`src/rtl/sd_spi_cmd_engine_if.sv`:
```
// Command/response bundle for the SD SPI command engine.
// Engine side uses the slave modport, host side the master modport.
interface sd_spi_cmd_engine_if;
   logic        cmd_valid;
   logic        cmd_ready;
   logic [5:0]  cmd_index;
   logic [31:0] cmd_arg;
   logic        cmd_long;
   logic        init_done;
   logic        resp_valid;
   logic [7:0]  resp_r1;
   logic [31:0] resp_data;
   logic        resp_timeout;

   modport master (
      output cmd_valid, cmd_index, cmd_arg, cmd_long,
      input  cmd_ready, init_done, resp_valid,
      input  resp_r1, resp_data, resp_timeout
   );

   modport slave (
      input  cmd_valid, cmd_index, cmd_arg, cmd_long,
      output cmd_ready, init_done, resp_valid,
      output resp_r1, resp_data, resp_timeout
   );
endinterface

```
`src/rtl/sd_spi_cmd_engine.sv`:
```
// SD card SPI-mode command engine: power-up clocks, framed
// command with CRC7, R1 wait with timeout, optional 4-byte tail.
module sd_spi_cmd_engine #(
   parameter int CLK_DIV      = 125,
   parameter int INIT_CLOCKS  = 80,
   parameter int RESP_TIMEOUT = 8
) (
   input  logic               CLOCK_50,
   input  logic               KEY0,
   sd_spi_cmd_engine_if.slave bus,
   output logic               sd_sclk,
   output logic               sd_mosi,
   input  logic               sd_miso,
   output logic               sd_cs_n
);

   typedef enum logic [2:0] {
      ST_INIT, ST_IDLE, ST_PRE, ST_SEND,
      ST_WAIT_R1, ST_READ_EXT, ST_TAIL, ST_DONE
   } state_t;

   state_t      state_q, state_d;
   logic [15:0] div_q, div_d;
   logic        sclk_q, sclk_d;
   logic        mosi_q, mosi_d;
   logic        cs_n_q, cs_n_d;
   logic [15:0] cnt_q, cnt_d;
   logic [7:0]  byte_q, byte_d;
   logic [47:0] frame_q, frame_d;
   logic        long_q, long_d;
   logic [6:0]  rx_q, rx_d;
   logic [7:0]  pr1_q, pr1_d;
   logic [31:0] pdata_q, pdata_d;
   logic        pto_q, pto_d;
   logic [7:0]  r1_q, r1_d;
   logic [31:0] data_q, data_d;
   logic        to_q, to_d;
   logic        init_done_q, init_done_d;
   logic        miso_s1_q, miso_s2_q;

   logic        run, tick, fall;
   logic [7:0]  rx_byte;
   logic [5:0]  nxt_bit;
   logic [39:0] hdr;

   function automatic logic [6:0] crc7(input logic [39:0] d);
      logic [6:0] c;
      logic       fb;
      c = 7'd0;
      for (int i = 39; i >= 0; i--) begin
         fb = d[i] ^ c[6];
         c  = {c[5:0], 1'b0};
         if (fb) c = c ^ 7'h09;
      end
      return c;
   endfunction

   assign run = state_q inside {ST_INIT, ST_PRE, ST_SEND,
                                ST_WAIT_R1, ST_READ_EXT, ST_TAIL};
   assign tick    = (div_q == 16'(CLK_DIV - 1));
   // Every bit boundary (shift, sample, count) is the falling edge.
   assign fall    = run && tick && sclk_q;
   assign rx_byte = {rx_q, miso_s2_q};
   assign nxt_bit = 6'd46 - cnt_q[5:0];
   assign hdr     = {2'b01, bus.cmd_index, bus.cmd_arg};

   assign bus.cmd_ready    = (state_q == ST_IDLE);
   assign bus.resp_valid   = (state_q == ST_DONE);
   assign bus.init_done    = init_done_q;
   assign bus.resp_r1      = r1_q;
   assign bus.resp_data    = data_q;
   assign bus.resp_timeout = to_q;
   assign sd_sclk = sclk_q;
   assign sd_mosi = mosi_q;
   assign sd_cs_n = cs_n_q;

   // State, divider, shift and response registers; reset reruns power-up.
   always_ff @(posedge CLOCK_50 or negedge KEY0) begin
      if (!KEY0) begin
         state_q     <= ST_INIT;
         div_q       <= '0;
         sclk_q      <= 1'b0;
         mosi_q      <= 1'b1;
         cs_n_q      <= 1'b1;
         cnt_q       <= '0;
         byte_q      <= '0;
         frame_q     <= '0;
         long_q      <= 1'b0;
         rx_q        <= '0;
         pr1_q       <= 8'hFF;
         pdata_q     <= '0;
         pto_q       <= 1'b0;
         r1_q        <= 8'hFF;
         data_q      <= '0;
         to_q        <= 1'b0;
         init_done_q <= 1'b0;
         miso_s1_q   <= 1'b1;
         miso_s2_q   <= 1'b1;
      end else begin
         state_q     <= state_d;
         div_q       <= div_d;
         sclk_q      <= sclk_d;
         mosi_q      <= mosi_d;
         cs_n_q      <= cs_n_d;
         cnt_q       <= cnt_d;
         byte_q      <= byte_d;
         frame_q     <= frame_d;
         long_q      <= long_d;
         rx_q        <= rx_d;
         pr1_q       <= pr1_d;
         pdata_q     <= pdata_d;
         pto_q       <= pto_d;
         r1_q        <= r1_d;
         data_q      <= data_d;
         to_q        <= to_d;
         init_done_q <= init_done_d;
         miso_s1_q   <= sd_miso;
         miso_s2_q   <= miso_s1_q;
      end
   end

   // Next-state logic; miso is taken at the falling edge, which is the
   // rising-edge value delayed by the two-flop synchroniser.
   always_comb begin
      state_d     = state_q;
      div_d       = '0;
      sclk_d      = 1'b0;
      mosi_d      = mosi_q;
      cs_n_d      = cs_n_q;
      cnt_d       = cnt_q;
      byte_d      = byte_q;
      frame_d     = frame_q;
      long_d      = long_q;
      rx_d        = rx_q;
      pr1_d       = pr1_q;
      pdata_d     = pdata_q;
      pto_d       = pto_q;
      r1_d        = r1_q;
      data_d      = data_q;
      to_d        = to_q;
      init_done_d = init_done_q;

      if (run) begin
         div_d  = tick ? 16'd0 : div_q + 16'd1;
         sclk_d = tick ? ~sclk_q : sclk_q;
      end

      unique case (state_q)
         ST_INIT: if (fall) begin
            if (cnt_q == 16'(INIT_CLOCKS - 1)) begin
               state_d     = ST_IDLE;
               cnt_d       = '0;
               init_done_d = 1'b1;
            end else begin
               cnt_d = cnt_q + 16'd1;
            end
         end
         ST_IDLE: if (bus.cmd_valid) begin
            frame_d = {hdr, crc7(hdr), 1'b1};
            long_d  = bus.cmd_long;
            state_d = ST_PRE;
            cs_n_d  = 1'b0;
            mosi_d  = 1'b1;
            cnt_d   = '0;
         end
         ST_PRE: if (fall) begin
            if (cnt_q == 16'd7) begin
               state_d = ST_SEND;
               cnt_d   = '0;
               mosi_d  = frame_q[47];
            end else begin
               cnt_d = cnt_q + 16'd1;
            end
         end
         ST_SEND: if (fall) begin
            if (cnt_q == 16'd47) begin
               state_d = ST_WAIT_R1;
               cnt_d   = '0;
               byte_d  = '0;
               mosi_d  = 1'b1;
            end else begin
               cnt_d  = cnt_q + 16'd1;
               mosi_d = frame_q[nxt_bit];
            end
         end
         ST_WAIT_R1: if (fall) begin
            rx_d = rx_byte[6:0];
            if (cnt_q == 16'd7) begin
               cnt_d = '0;
               if (!rx_byte[7]) begin
                  pr1_d   = rx_byte;
                  pto_d   = 1'b0;
                  pdata_d = '0;
                  if (long_q) begin
                     state_d = ST_READ_EXT;
                  end else begin
                     state_d = ST_TAIL;
                     cs_n_d  = 1'b1;
                  end
               end else if (byte_q == 8'(RESP_TIMEOUT - 1)) begin
                  pr1_d   = 8'hFF;
                  pto_d   = 1'b1;
                  pdata_d = '0;
                  state_d = ST_TAIL;
                  cs_n_d  = 1'b1;
               end else if (byte_q != 8'hFF) begin
                  byte_d = byte_q + 8'd1;
               end
            end else begin
               cnt_d = cnt_q + 16'd1;
            end
         end
         ST_READ_EXT: if (fall) begin
            pdata_d = {pdata_q[30:0], miso_s2_q};
            if (cnt_q == 16'd31) begin
               state_d = ST_TAIL;
               cnt_d   = '0;
               cs_n_d  = 1'b1;
            end else begin
               cnt_d = cnt_q + 16'd1;
            end
         end
         ST_TAIL: if (fall) begin
            if (cnt_q == 16'd7) begin
               state_d = ST_DONE;
               cnt_d   = '0;
               r1_d    = pr1_q;
               data_d  = pdata_q;
               to_d    = pto_q;
            end else begin
               cnt_d = cnt_q + 16'd1;
            end
         end
         ST_DONE: state_d = ST_IDLE;
         default: state_d = ST_INIT;
      endcase
   end

endmodule

```
`src/flat_wrapper.sv`:
```
// flat-port wrapper written by rule: the top's interface ports become plain ports
module sd_spi_cmd_engine_flat 
#(
   parameter int CLK_DIV      = 125,
   parameter int INIT_CLOCKS  = 80,
   parameter int RESP_TIMEOUT = 8
)
  (CLOCK_50, KEY0, sd_sclk, sd_mosi, sd_miso, sd_cs_n, bus_cmd_valid, bus_cmd_index, bus_cmd_arg, bus_cmd_long, bus_cmd_ready, bus_init_done, bus_resp_valid, bus_resp_r1, bus_resp_data, bus_resp_timeout);
  sd_spi_cmd_engine_if bus_i ();
  input  logic CLOCK_50;
  input  logic KEY0;
  output logic sd_sclk;
  output logic sd_mosi;
  input  logic sd_miso;
  output logic sd_cs_n;
  input wire logic [$bits(bus_i.cmd_valid)-1:0] bus_cmd_valid;
  input wire logic [$bits(bus_i.cmd_index)-1:0] bus_cmd_index;
  input wire logic [$bits(bus_i.cmd_arg)-1:0] bus_cmd_arg;
  input wire logic [$bits(bus_i.cmd_long)-1:0] bus_cmd_long;
  output wire logic [$bits(bus_i.cmd_ready)-1:0] bus_cmd_ready;
  output wire logic [$bits(bus_i.init_done)-1:0] bus_init_done;
  output wire logic [$bits(bus_i.resp_valid)-1:0] bus_resp_valid;
  output wire logic [$bits(bus_i.resp_r1)-1:0] bus_resp_r1;
  output wire logic [$bits(bus_i.resp_data)-1:0] bus_resp_data;
  output wire logic [$bits(bus_i.resp_timeout)-1:0] bus_resp_timeout;
  assign bus_i.cmd_valid = bus_cmd_valid;
  assign bus_i.cmd_index = bus_cmd_index;
  assign bus_i.cmd_arg = bus_cmd_arg;
  assign bus_i.cmd_long = bus_cmd_long;
  assign bus_cmd_ready = bus_i.cmd_ready;
  assign bus_init_done = bus_i.init_done;
  assign bus_resp_valid = bus_i.resp_valid;
  assign bus_resp_r1 = bus_i.resp_r1;
  assign bus_resp_data = bus_i.resp_data;
  assign bus_resp_timeout = bus_i.resp_timeout;
  sd_spi_cmd_engine #(.CLK_DIV(CLK_DIV), .INIT_CLOCKS(INIT_CLOCKS), .RESP_TIMEOUT(RESP_TIMEOUT)) u_core (.CLOCK_50(CLOCK_50), .KEY0(KEY0), .bus(bus_i), .sd_sclk(sd_sclk), .sd_mosi(sd_mosi), .sd_miso(sd_miso), .sd_cs_n(sd_cs_n));
endmodule
```
`config.mk`:
```
export PLATFORM = ihp-sg13g2
export DESIGN_NAME = sd_spi_cmd_engine_flat
export DESIGN_NICKNAME = d
export VERILOG_FILES = /design/src/rtl/sd_spi_cmd_engine_if.sv /design/src/rtl/sd_spi_cmd_engine.sv /design/src/flat_wrapper.sv
export SDC_FILE = /design/constraint.sdc
export NUM_CORES = 1
export LEC_CHECK = 0
export BUFFER_PORTS_ARGS = -buffer_cell sg13g2_buf_2
export CELL_PAD_IN_SITES_DETAIL_PLACEMENT = 1
export CELL_PAD_IN_SITES_GLOBAL_PLACEMENT = 2
export CORE_MARGIN = 20
export CORE_UTILIZATION = 30
export CTS_CLUSTER_DIAMETER = 100
export DETAILED_ROUTE_END_ITERATION = 8
export PLACE_DENSITY_LB_ADDON = 0.1
export SLEW_MARGIN = 5
export SYNTH_ARGS = -nofsm -noshare
export SYNTH_HDL_FRONTEND = slang
export SYNTH_SLANG_ARGS = --single-unit
```
`constraint.sdc`:
```
create_clock -name CLOCK_50 -period 1.65 [get_ports CLOCK_50]
set_input_delay 0.165 -clock CLOCK_50 [delete_from_list [all_inputs] [get_ports CLOCK_50]]
set_output_delay 0.165 -clock CLOCK_50 [all_outputs]
set_load 0.01 [all_outputs]
```
* Word-level counts from Yosys, hierarchy flattened
Cells that the tools add are included.
** Storage, ports and cells
- Register bits after elaboration :: 186
- Bits of input ports :: 43
- Output and inout bits :: 47
- Logic and storage cells :: 340
** Cells by class
- Add/subtract/negate cells :: 4
- $lt $le $gt $ge :: 1
- Equality and inequality tests :: 35
- Mux-type cells :: 182
- Bitwise gates (word level) :: 78
- Reductions and logical operators :: 21
** Operators with widths (number)
- $mux 7 :: 78
- $mux 16 :: 11
- $mux 32 :: 5
- $mux 4 :: 39
- $pmux 16 s5 :: 1
- $not 2->2 :: 39
- $mux 8 :: 9
- $pmux 32 s2 :: 1
- $mux 3 :: 15
- $xor 1x1->1 :: 38
- $add 16x1->16 const B :: 2
- $eq 16x7->1 const B :: 2
- $pmux 3 s8 :: 1
- $ne 2x2->1 const B :: 11
- $mux 1 :: 17
- $eq 16x3->1 const B :: 1
- $eq 16x5->1 const B :: 1
- $eq 16x6->1 const B :: 1
- $ne 2x1->1 const B :: 8
- $pmux 8 s2 :: 1
- $reduce_and 8->1 :: 2
- $reduce_and 14->1 :: 1
- $eq 3x3->1 const B :: 4
- $reduce_and 5->1 :: 2
- other kinds (23) :: 31

* Depth between registers and ports, before layout
Gate-level depths: netlist of run 1.
- Depth in word-level cells :: 156
- Gate-level depth with buffers :: 13

* Worst setup path before layout of run 1
No wires, ideal clock.
- Kind :: register to register
- From :: register u_core.div_q[7]
- To :: register u_core.cnt_q[9]
- Arrival :: 1.497 ns
- Data required time :: 1.529 ns
- Setup slack :: 0.031 ns
- Stages on the path, launching flop included :: 13
- Clock period less this slack :: 1.619 ns
- Path through :: dfrbpq_1 -> buf_8 -> or4_1 -> nor4_2 -> and3_1 -> buf_8 -> nor2b_2 -> nor2_2 -> buf_8 -> nor2_2 -> nand4_1 -> xor2_1 -> nor2_1
** On the way
- Cells in the longest elaborated chain, start to end :: 5
- Elaborated cells between the ends (all ways) :: 8
** Ends and longest elaborated chain
- start: declaration :: line sd_spi_cmd_engine.sv:23 : logic [15:0] div_q, div_d;
- start signal: assignment :: line sd_spi_cmd_engine.sv:101 : div_q <= div_d;
- $eq 16x7->1 * :: line sd_spi_cmd_engine.sv:60 : assign tick = (div_q == 16'(CLK_DIV - 1));
- $logic_and 1x1->1 * (2 in a row) :: line sd_spi_cmd_engine.sv:62 : assign fall = run && tick && sclk_q;
- $ne 2x1->1 (no line)
- $reduce_and 6->1 (no line) *
- end signal: assignment :: line sd_spi_cmd_engine.sv:105 : cnt_q <= cnt_d;
- end: declaration :: line sd_spi_cmd_engine.sv:27 : logic [15:0] cnt_q, cnt_d;
Mark *: on every way between the ends. The rest lies on a longest branch, timed or not.
A chain may end at the register's enable or synchronous reset.

* Worst setup path after layout of run 1
Ends and elaborated chain as after synthesis.

==> flow_summary.json, run 1 <==
{
  "status": "complete, but fails checks",
  "violations": "max-fanout violations",
  "maxCapViolCount": 0,
  "die_area_sq_um": 75100,
  "clock_latency_ns": 0.37,
  "grt_pass1_vias": 7578,
  "rows": 61,
  "drtIter0Drc": 242,
  "totalPowerFinal_uw": 11400,
  "ys_types": 35,
  "holdWs_ns": 0.0380,
  "first_pass_iters": 4,
  "post_drt_wl_per_cell_um": 30.2,
  "vias_per_cell": 5.87,
  "slew_headroom": 0.898,
  "p_int_uw": 9400,
  "antenna_found_initial": 0,
  "highest_layer": "Metal4",
  "num_vias": 6823,
  "syn_nets": 877,
  "tightest_slew_ns": 0.257,
  "cts_tree": "done",
  "antenna_left": 0,
  "drt-total-wl_um": 35000,
  "drive_above_1_share": 0.207,
  "r2r_end": "u_core.cnt_q[9]",
  "rrSetupSlack_ns": 0.04,
  "p_clk_frac": 0.383,
  "rsz0062_at_grt": "yes",
  "worst_ep_required_time_ns": 1.90,
  "grt_first_pass_wirelength_um": 54200,
  "ys_seq_elements": 185,
  "chipHeight_um": 274,
  "min_period_over_period": 0.973,
  "vdd_drop_max_v": 0.00975,
  "grt_usage": 0.0612,
  "ctsRootBufferMaster": "buf_8",
  "tap_cells": 0,
  "crit_arrival_ns": 1.85,
  "max_freq_ghz": 0.623,
  "cts_num_sinks": 185,
  "hp-class": "input port to flip-flop",
  "r2r_cells": 10,
  "p_sw_uw": 1950,
  "numCtsBuffers": 49,
  "cp-start-kind": "flip-flop",
  "maxSlewViolCount": 0,
  "initial_utilization": 0.305,
  "avgSynthCellArea_sq_um": 19.7,
  "die_w_um": 274,
  "metal3_length_um": 15400,
  "final_hold_viol_count": 0,
  "netlist_area_sq_um": 16400,
  "drv_fanout": 1,
  "startpoint": "u_core.div_q[7]",
  "power_frac_comb": 0.088,
  "clk_pin_slew_ns": 0.03,
  "critPathMaxFanout": 4,
  "wl_metal4_um": 178,
  "fin_nets": 1200,
  "fillers": 3613,
  "ys_seq_area_frac": 0.551,
  "synth_top_area_cell": "dfrbpq_1",
  "dp_hpwl_um": 26500,
  "critPathKind": "flip-flop to flip-flop",
  "numPortBuffers": 89,
  "reg2reg_from": "u_core.div_q[7]",
  "setup_viol": 0,
  "p_sw_frac": 0.172,
  "place_congestion": 0.508,
  "synthCells": 834,
  "fin_crit_ns": 1.61,
  "grt-ovfl-total": 0,
  "endpoint_kind": "flip-flop",
  "cts_buffer_depth": 3,
  "grt_max_degree": 17,
  "diodes": 0,
  "power_density_nw_per_um2": 539,
  "ios": 90,
  "synth.area.top_cells": "dfrbpq_1 (55%), mux2_1 (9.7%), xnor2_1 (5.7%)",
  "pre_cts_ws_ns": -0.145,
  "endpoint": "u_core.cnt_q[9]",
  "placeableCoreArea_sq_um": 53900,
  "synth_top_area_frac": 0.551,
  "area_growth_pct": 28.2,
  "yosysWarnings": 1,
  "htree_levels": 5,
  "wl_metal2_um": 19500,
  "drc": 0,
  "fin_ws_ns": 0.0446,
  "clock_skew_ns": 0.00713,
  "leakagePower_uw": 2.11,
  "seq_power_share": 0.530
}
==> critical path, stage by stage, from the launching register on <==
cell and delay, ns:
dfrbpq_1 0.17, or4_1 0.22, nor4_2 0.15, and3_2 0.19, nor2b_2 0.16, buf_2 0.11, nor2_2 0.05, nor2_2 0.10
nand4_1 0.15, xor2_1 0.12, nor2_1 0.06
==> flip-flops by register name, summed over array words and instances, names as in the netlist <==
signal	cells
u_core.frame_q	46
u_core.bus.resp_data	32
u_core.pdata_q	32
u_core.cnt_q	16
u_core.div_q	16
u_core.bus.resp_r1	8
u_core.byte_q	8
u_core.pr1_q	8
u_core.rx_q	7
u_core.state_q	3
u_core.bus.init_done	1
u_core.bus.resp_timeout	1
u_core.long_q	1
u_core.miso_s1_q	1
u_core.miso_s2_q	1
u_core.pto_q	1
u_core.sd_cs_n	1
u_core.sd_mosi	1
u_core.sd_sclk	1
==> worst min path at each step <==
stage,startpoint,cells after the start,slack [ns],end
floorplan,u_core.miso_s1_q,0,0.18,u_core.miso_s2_q
global placement,u_core.miso_s1_q,0,0.18,u_core.miso_s2_q
detailed placement,u_core.miso_s1_q,0,0.18,u_core.miso_s2_q
CTS,bus_cmd_arg[2],2,0.001,u_core.frame_q[10]
global route,bus_cmd_index[5],2,0.01,u_core.frame_q[45]
finish,bus_cmd_arg[5],2,0.04,u_core.frame_q[13]
==> power groups by stage <==
stage	clock network, uW	logic (uW)	registers, uW
floorplan	0	610	6070
global placement	0	905	6070
detailed placement	0	919	6070
CTS	4460	966	6010
global route	4660	1090	6010
finish	4350	994	6010
==> per-layer routing <==
metal,global-route usage,vias up
Metal5,0,-
Metal2,0.150,3145
Metal1,-,3647
Metal4,0.000626,0
Metal3,0.0990,31
==> stage by stage <==
stage	TNS (ns)	instances	cell area, sq um	util
finish	0	1162	21100	0.391
global route	-2.14	1162	21100	0.391
CTS	0	1132	20300	0.377
detailed placement	-0.913	1043	18200	0.338
global placement	-0.0239	1042	18200	0.338
floorplan	0	834	16400	-
==> cell type report <==
cell class	instances	area, sq um	share of cell area
Clock buffer	49	1500	0.0714
Multi-Input combinational cell	571	6830	0.324
Inverter	27	152	0.00723
Timing Repair Buffer	323	3480	0.165
Clock inverter	7	38.1	0.00181
Sequential cell	185	9070	0.430
==> cell usage after synthesis <==
master,count
mux2_1,88
nand2b_1,13
nor4_1,7
a21oi_1,18
nand2_1,105
nor2b_1,6
xor2_1,34
buf_4,3
nand3_1,21
nor3_2,1
nor2_2,5
dfrbpq_1,185
a22oi_1,6
nor3_1,14
or2_1,7
nor2b_2,2
nor2_1,45
nand2_2,3
nor4_2,2
mux4_1,9
o21ai_1,79
and3_1,5
and4_1,2
a21o_1,6
nand4_1,9
a221oi_1,5
or4_1,3
and2_1,8
a21oi_2,1
xnor2_1,64
buf_2,17
buf_8,6
inv_1,27
buf_1,25
nand3b_1,3
==> cells in the final DEF (no fill, tap or decap), drive strengths merged, types with 15 or more instances in the layout <==
master       count
nor3            15
dlygate4sd3     31
nand2          108
buf            339
a21oi           19
xnor2           64
dfrbpq         185
xor2            34
inv             34
nand3           21
o21ai           79
nor2            50
mux2            88
==> cell families after synthesis <==
family	synth area share
DFF	0.551
xor gates and xnor gates	0.0865
and+or+nand+nor	0.136
muxes	0.118
AOI/OAI and AO/OA	0.0674
buffers and inverters	0.0406
==> timing repair <==
| action | in CTS | in global routing |
|---|---|---|
| endpoints found under the hold margin | 29 | 4 |
| setup buffers | 4 | 30 |
| gates cloned | 0 | 0 |
| pin swaps | 2 | 56 |
| gates resized for setup | 8 | 77 |
| setup endpoints to repair | 10 | 110 |
| hold buffers | 29 | 4 |
(Power assumes the default switching activity.)
==> run 2, diff against run 1 <==
- BUFFER_PORTS_ARGS: -buffer_cell sg13g2_buf_2 -> default
- DONT_BUFFER_PORTS: default -> 1
==> flow_summary.json, run 2 (synthesis gave the netlist of run 1 again) <==
{
  "status": "complete, but fails checks",
  "violations": "negative hold slack, max-fanout violations",
  "largest_reg_flops": 46,
  "fin_ws_ns": 0.0644,
  "num_vias": 6403,
  "final_cell_mix": "dfrbpq_1 (182), nand2_1 (103), buf_1 (91), mux2_1 (88), o21ai_1 (79)",
  "rows": 61,
  "hp-class": "input port to async pin",
  "area_growth_pct": 18.9,
  "drv_fanout": 1,
  "crit_arrival_ns": 1.81,
  "ctsRootBufferMaster": "buf_8",
  "post_drt_wl_per_cell_um": 32.3,
  "r2r_cells": 9,
  "cpPeakStageDelay_ns": 0.19,
  "numCtsBuffers": 49,
  "ios": 90,
  "maxSlewViolCount": 0,
  "cp_cell_sequence": "nand4_1 -> nor4_2 -> and3_1 -> nor2b_2 -> buf_1 -> nand3b_1 -> buf_4 -> or2_2 -> o21ai_1",
  "fin_crit_ns": 1.59,
  "chipHeight_um": 274,
  "grt_util_metal3": 0.0911,
  "die_area_sq_um": 75100,
  "worst_ep_required_time_ns": 1.88,
  "tap_cells": 0,
  "vias_per_cell": 6.30,
  "clock_latency_ns": 0.37,
  "endpoint_kind": "flip-flop",
  "drt-total-wl_um": 32900,
  "wl_metal4_um": 266,
  "grt_max_degree": 186,
  "grt_first_pass_wirelength_um": 51500,
  "critPathSlowestCell": "dfrbpq_2",
  "place_congestion": 0.506,
  "htree_levels": 5,
  "reg2reg_from": "u_core.div_q[4]",
  "antenna_found_initial": 0,
  "metal3_length_um": 14200,
  "rrSetupSlack_ns": 0.06,
  "grt-busiest-layer": "Metal2",
  "initial_utilization": 0.305,
  "first_pass_iters": 4,
  "top_register": "u_core.frame_q",
  "grt_pass1_vias": 7170,
  "power_density_nw_per_um2": 572,
  "max_freq_ghz": 0.631,
  "slew_headroom": 0.890,
  "final_common_cell": "dfrbpq_1",
  "holdWs_ns": -0.0586,
  "use_metal4": 0.000171,
  "cts_buffer_depth": 3,
  "min_period_over_period": 0.961,
  "clock_skew_ns": 0.0104,
  "cp-start-kind": "flip-flop",
  "dp.cells": 908,
  "critPathKind": "flip-flop to flip-flop",
  "wl_metal2_um": 18400,
  "r2r_end": "u_core.byte_q[1]",
  "drive_above_1_share": 0.130,
  "numPortBuffers": 0,
  "drtIter0Drc": 214,
  "grt-ovfl-total": 0,
  "clk_pin_slew_ns": 0.03,
  "antenna_left": 0,
  "final_util": 0.363,
  "drc": 0,
  "cts_num_sinks": 185,
  "final_hold_viol_count": 61,
  "rsz0062_at_grt": "yes",
  "critPathMaxFanout": 6,
  "leakagePower_uw": 2.20,
  "fin_cells": 1017,
  "vdd_drop_max_v": 0.0139,
  "tightest_slew_ns": 0.275,
  "totalPowerFinal_uw": 11200,
  "placeableCoreArea_sq_um": 53900,
  "dp_hpwl_um": 23400,
  "maxCapViolCount": 0,
  "diodes": 0,
  "use_metal2": 0.146,
  "pre_cts_ws_ns": -0.0550,
  "setup_viol": 0,
  "die_w_um": 274,
  "cts_tree": "done",
  "grt_usage": 0.0578,
  "fin_nets": 1055
}
## run 2: worst max-delay path, delay by kind of cell, from the launching register on
family                 cells  cell delay [ns]
buffers and inverters      2             0.20
AO/OA/AOI/OAI              1             0.12
flip-flops                 1             0.19
AND/OR/NAND/NOR            6             0.92
## run 2: worst max-delay path by stage
stage | start | to | slack (ns) | cells after the start
floorplan | u_core.div_q[7] | u_core.cnt_q[9] | 0.03 | 12
global placement | u_core.div_q[4] | u_core.byte_q[1] | -0.04 | 9
detailed placement | u_core.div_q[4] | u_core.byte_q[1] | -0.05 | 9
CTS | u_core.div_q[6] | u_core.state_q[1] | 0.001 | 9
global route | u_core.div_q[4] | u_core.cnt_q[9] | -0.09 | 10
finish | u_core.div_q[4] | u_core.byte_q[1] | 0.06 | 9
## run 2: power breakdown
group | internal (uW) | switching, uW
Combinational | 423 | 389
Clock | 2890 | 1470
Sequential | 6010 | 0.820
Total | 9320 | 1860
## run 2: timing repair
action                                 in CTS  in global routing
setup endpoints to repair                  13                103
setup buffers                               3                 10
pin swaps                                   3                 22
hold buffers                               41                  0
resized for setup                           2                 39
endpoints found under the hold margin      41                  0
## run 2: metal layers
layer	vias to the layer above	share of wire
Metal5	-	0
Metal4	0	0.0081
Metal3	42	0.43
Metal2	3019	0.56
Metal1	3342	-
## run 2: final cells by class
class / instances / area [sq um]
clock buffers: 49 / 1500
clock inverters: 7 / 38.1
flip-flops and latches: 185 / 9070
fillers: 3608 / 34400
repair buffers: 178 / 1980
inverters: 27 / 154
multi-input cells: 571 / 6810
## run 2: per-stage QoR
| stage | setup TNS (ns) | instance area [sq um] |
|---|---|---|
| finish | 0 | 19500 |
| global placement | -0.181 | 17000 |
| global route | -1.09 | 19500 |
| floorplan | 0 | 16400 |
| CTS | 0 | 19300 |
| detailed placement | -0.368 | 17000 |
==> run 3, diff against run 2 <==
==> constraint.sdc (replaced) <==
create_clock -name CLOCK_50 -period 1.65 [get_ports CLOCK_50]
set_input_delay 0.0825 -clock CLOCK_50 [delete_from_list [all_inputs] [get_ports CLOCK_50]]
set_output_delay 0.0825 -clock CLOCK_50 [all_outputs]
set_load 0.01 [all_outputs]
==> flow_summary.json, run 3 (synthesis gave the netlist of run 1 again) <==
{
  "seq_power_share": 0.537,
  "tap_cells": 0,
  "cp-start-kind": "flip-flop",
  "clock_latency_ns": 0.38,
  "rrSetupSlack_ns": -0.02,
  "setup_viol": 3,
  "max_freq_ghz": 0.599,
  "metal3_length_um": 14200,
  "final_area_sq_um": 20200,
  "drc": 0,
  "place_congestion": 0.507,
  "final_hold_viol_count": 103,
  "fin_nets": 1065,
  "p_sw_uw": 1870,
  "pre_cts_ws_ns": -0.101,
  "area_growth_pct": 23.2,
  "ctsRootBufferMaster": "buf_8",
  "p_clk_frac": 0.390,
  "worst_ep_required_time_ns": 1.90,
  "maxSlewViolCount": 0,
  "critPathMaxFanout": 4,
  "r2r_cells": 9,
  "reg2reg_from": "u_core.div_q[6]",
  "antenna_found_initial": 0,
  "violations": "negative hold slack, max-fanout violations, negative setup slack",
  "die_area_sq_um": 75100,
  "clk_pin_slew_ns": 0.03,
  "chipHeight_um": 274,
  "num_vias": 6391,
  "cts_buffer_depth": 3,
  "grt_pass1_vias": 7135,
  "numCtsBuffers": 49,
  "grt-ovfl-total": 0,
  "power_density_nw_per_um2": 553,
  "holdWs_ns": -0.131,
  "final_common_cell": "dfrbpq_1",
  "leakagePower_uw": 2.18,
  "endpoint_kind": "flip-flop",
  "placeableCoreArea_sq_um": 53900,
  "startpoint": "u_core.div_q[6]",
  "final_cell_mix": "dfrbpq_1 (183), buf_1 (95), mux2_1 (88), nand2_1 (86), o21ai_1 (79)",
  "wl_metal4_um": 115,
  "grt_max_degree": 186,
  "numPortBuffers": 0,
  "hp-class": "input port to async pin",
  "maxCapViolCount": 0,
  "power_frac_comb": 0.073,
  "fin_crit_ns": 1.67,
  "endpoint": "u_core.state_q[1]",
  "slew_headroom": 0.891,
  "rows": 61,
  "place_area_sq_um": 17000,
  "crit_arrival_ns": 1.92,
  "first_pass_iters": 4,
  "p_sw_frac": 0.167,
  "min_period_over_period": 1.01,
  "p_int_uw": 9320,
  "dp_hpwl_um": 23300,
  "vias_per_cell": 6.22,
  "drv_fanout": 1,
  "tightest_slew_ns": 0.273,
  "htree_levels": 5,
  "status": "complete, but fails checks",
  "clock_skew_ns": 0.0181,
  "grt_usage": 0.0581,
  "rsz0062_at_grt": "yes",
  "final_util": 0.376,
  "post_drt_wl_per_cell_um": 32.4,
  "initial_utilization": 0.305,
  "r2r_end": "u_core.state_q[1]",
  "drt-total-wl_um": 33300,
  "wl_metal2_um": 19000,
  "setup_tns_ns": -0.0255,
  "cts_tree": "done",
  "fin_ws_ns": -0.0201,
  "drtIter0Drc": 239,
  "diodes": 0,
  "cts_num_sinks": 185,
  "drive_above_1_share": 0.145,
  "die_w_um": 274,
  "antenna_left": 0,
  "grt_first_pass_wirelength_um": 51700,
  "fillers": 3528,
  "top_register": "u_core.frame_q",
  "critPathKind": "flip-flop to flip-flop",
  "largest_reg_flops": 46,
  "vdd_drop_max_v": 0.0159,
  "ios": 90
}
==> run 3: cell types whose count changed in the layout (fill, tap and decap cells not counted), sizes merged <==
cell,previous run,this run
dlygate4sd3,41,43
buf,186,194
==> run 3: worst max-delay path, stage by stage, from the launching register on <==
cell and delay [ns]:
dfrbpq_2 0.19, nand4_1 0.18, nor4_2 0.19, and3_2 0.20, nor2b_2 0.18, a21oi_2 0.09
nor4_2 0.15, nand2_2 0.11, o21ai_1 0.12, nor2b_2 0.12
==> run 3: power groups by stage <==
stage	combinational, uW	clock (uW)	sequential (uW)
finish	817	4370	6010
global route	907	4690	6010
CTS	825	4470	6010
detailed placement	758	0	6070
global placement	747	0	6070
floorplan	610	0	6070
==> run 3: layout make-up <==
type,count,area [sq um],area share
Timing Repair Buffer,188,2650,0.131
Inverter,27,152,0.00753
Multi-Input combinational cell,571,6840,0.338
Clock buffer,49,1500,0.0743
Clock inverter,7,38.1,0.00188
Sequential cell,185,9070,0.448
==> run 3: worst min-delay path by stage <==
stage,startpoint,end,slack (ns)
2_1_floorplan,sd_miso,u_core.miso_s1_q,0.13
3_3_place_gp,sd_miso,u_core.miso_s1_q,0.14
3_5_place_dp,sd_miso,u_core.miso_s1_q,0.14
4_1_cts,bus_cmd_arg[3],u_core.frame_q[7],0.02
5_1_grt,bus_cmd_arg[0],u_core.frame_q[1],0.04
6_report,KEY0,u_core.cnt_q[9],-0.13
==> run 3: what timing repair did <==
action	in CTS	in global routing
hold buffers	42	1
pin swaps	3	52
endpoints found under the hold margin	45	6
setup buffers	4	26
gates resized for setup	10	99
endpoints found under the setup margin	11	106
==> run 3: stage by stage <==
step                hold WS, ns  instances  total power, uW
finish                   -0.131       1027            11200
global route             0.0432       1027            11600
CTS                      0.0221       1002            11300
detailed placement        0.144        900             6830
global placement          0.140        900             6810
floorplan                 0.133        834             6680
==> run 3: metal layers <==
| layer | track usage | part of all wire | vias to the layer above |
|---|---|---|---|
| Metal5 | 0 | 0 | - |
| Metal4 | 0 | 0.0035 | 0 |
| Metal3 | 0.0893 | 0.43 | 23 |
| Metal2 | 0.150 | 0.57 | 2997 |
| Metal1 | - | - | 3371 |
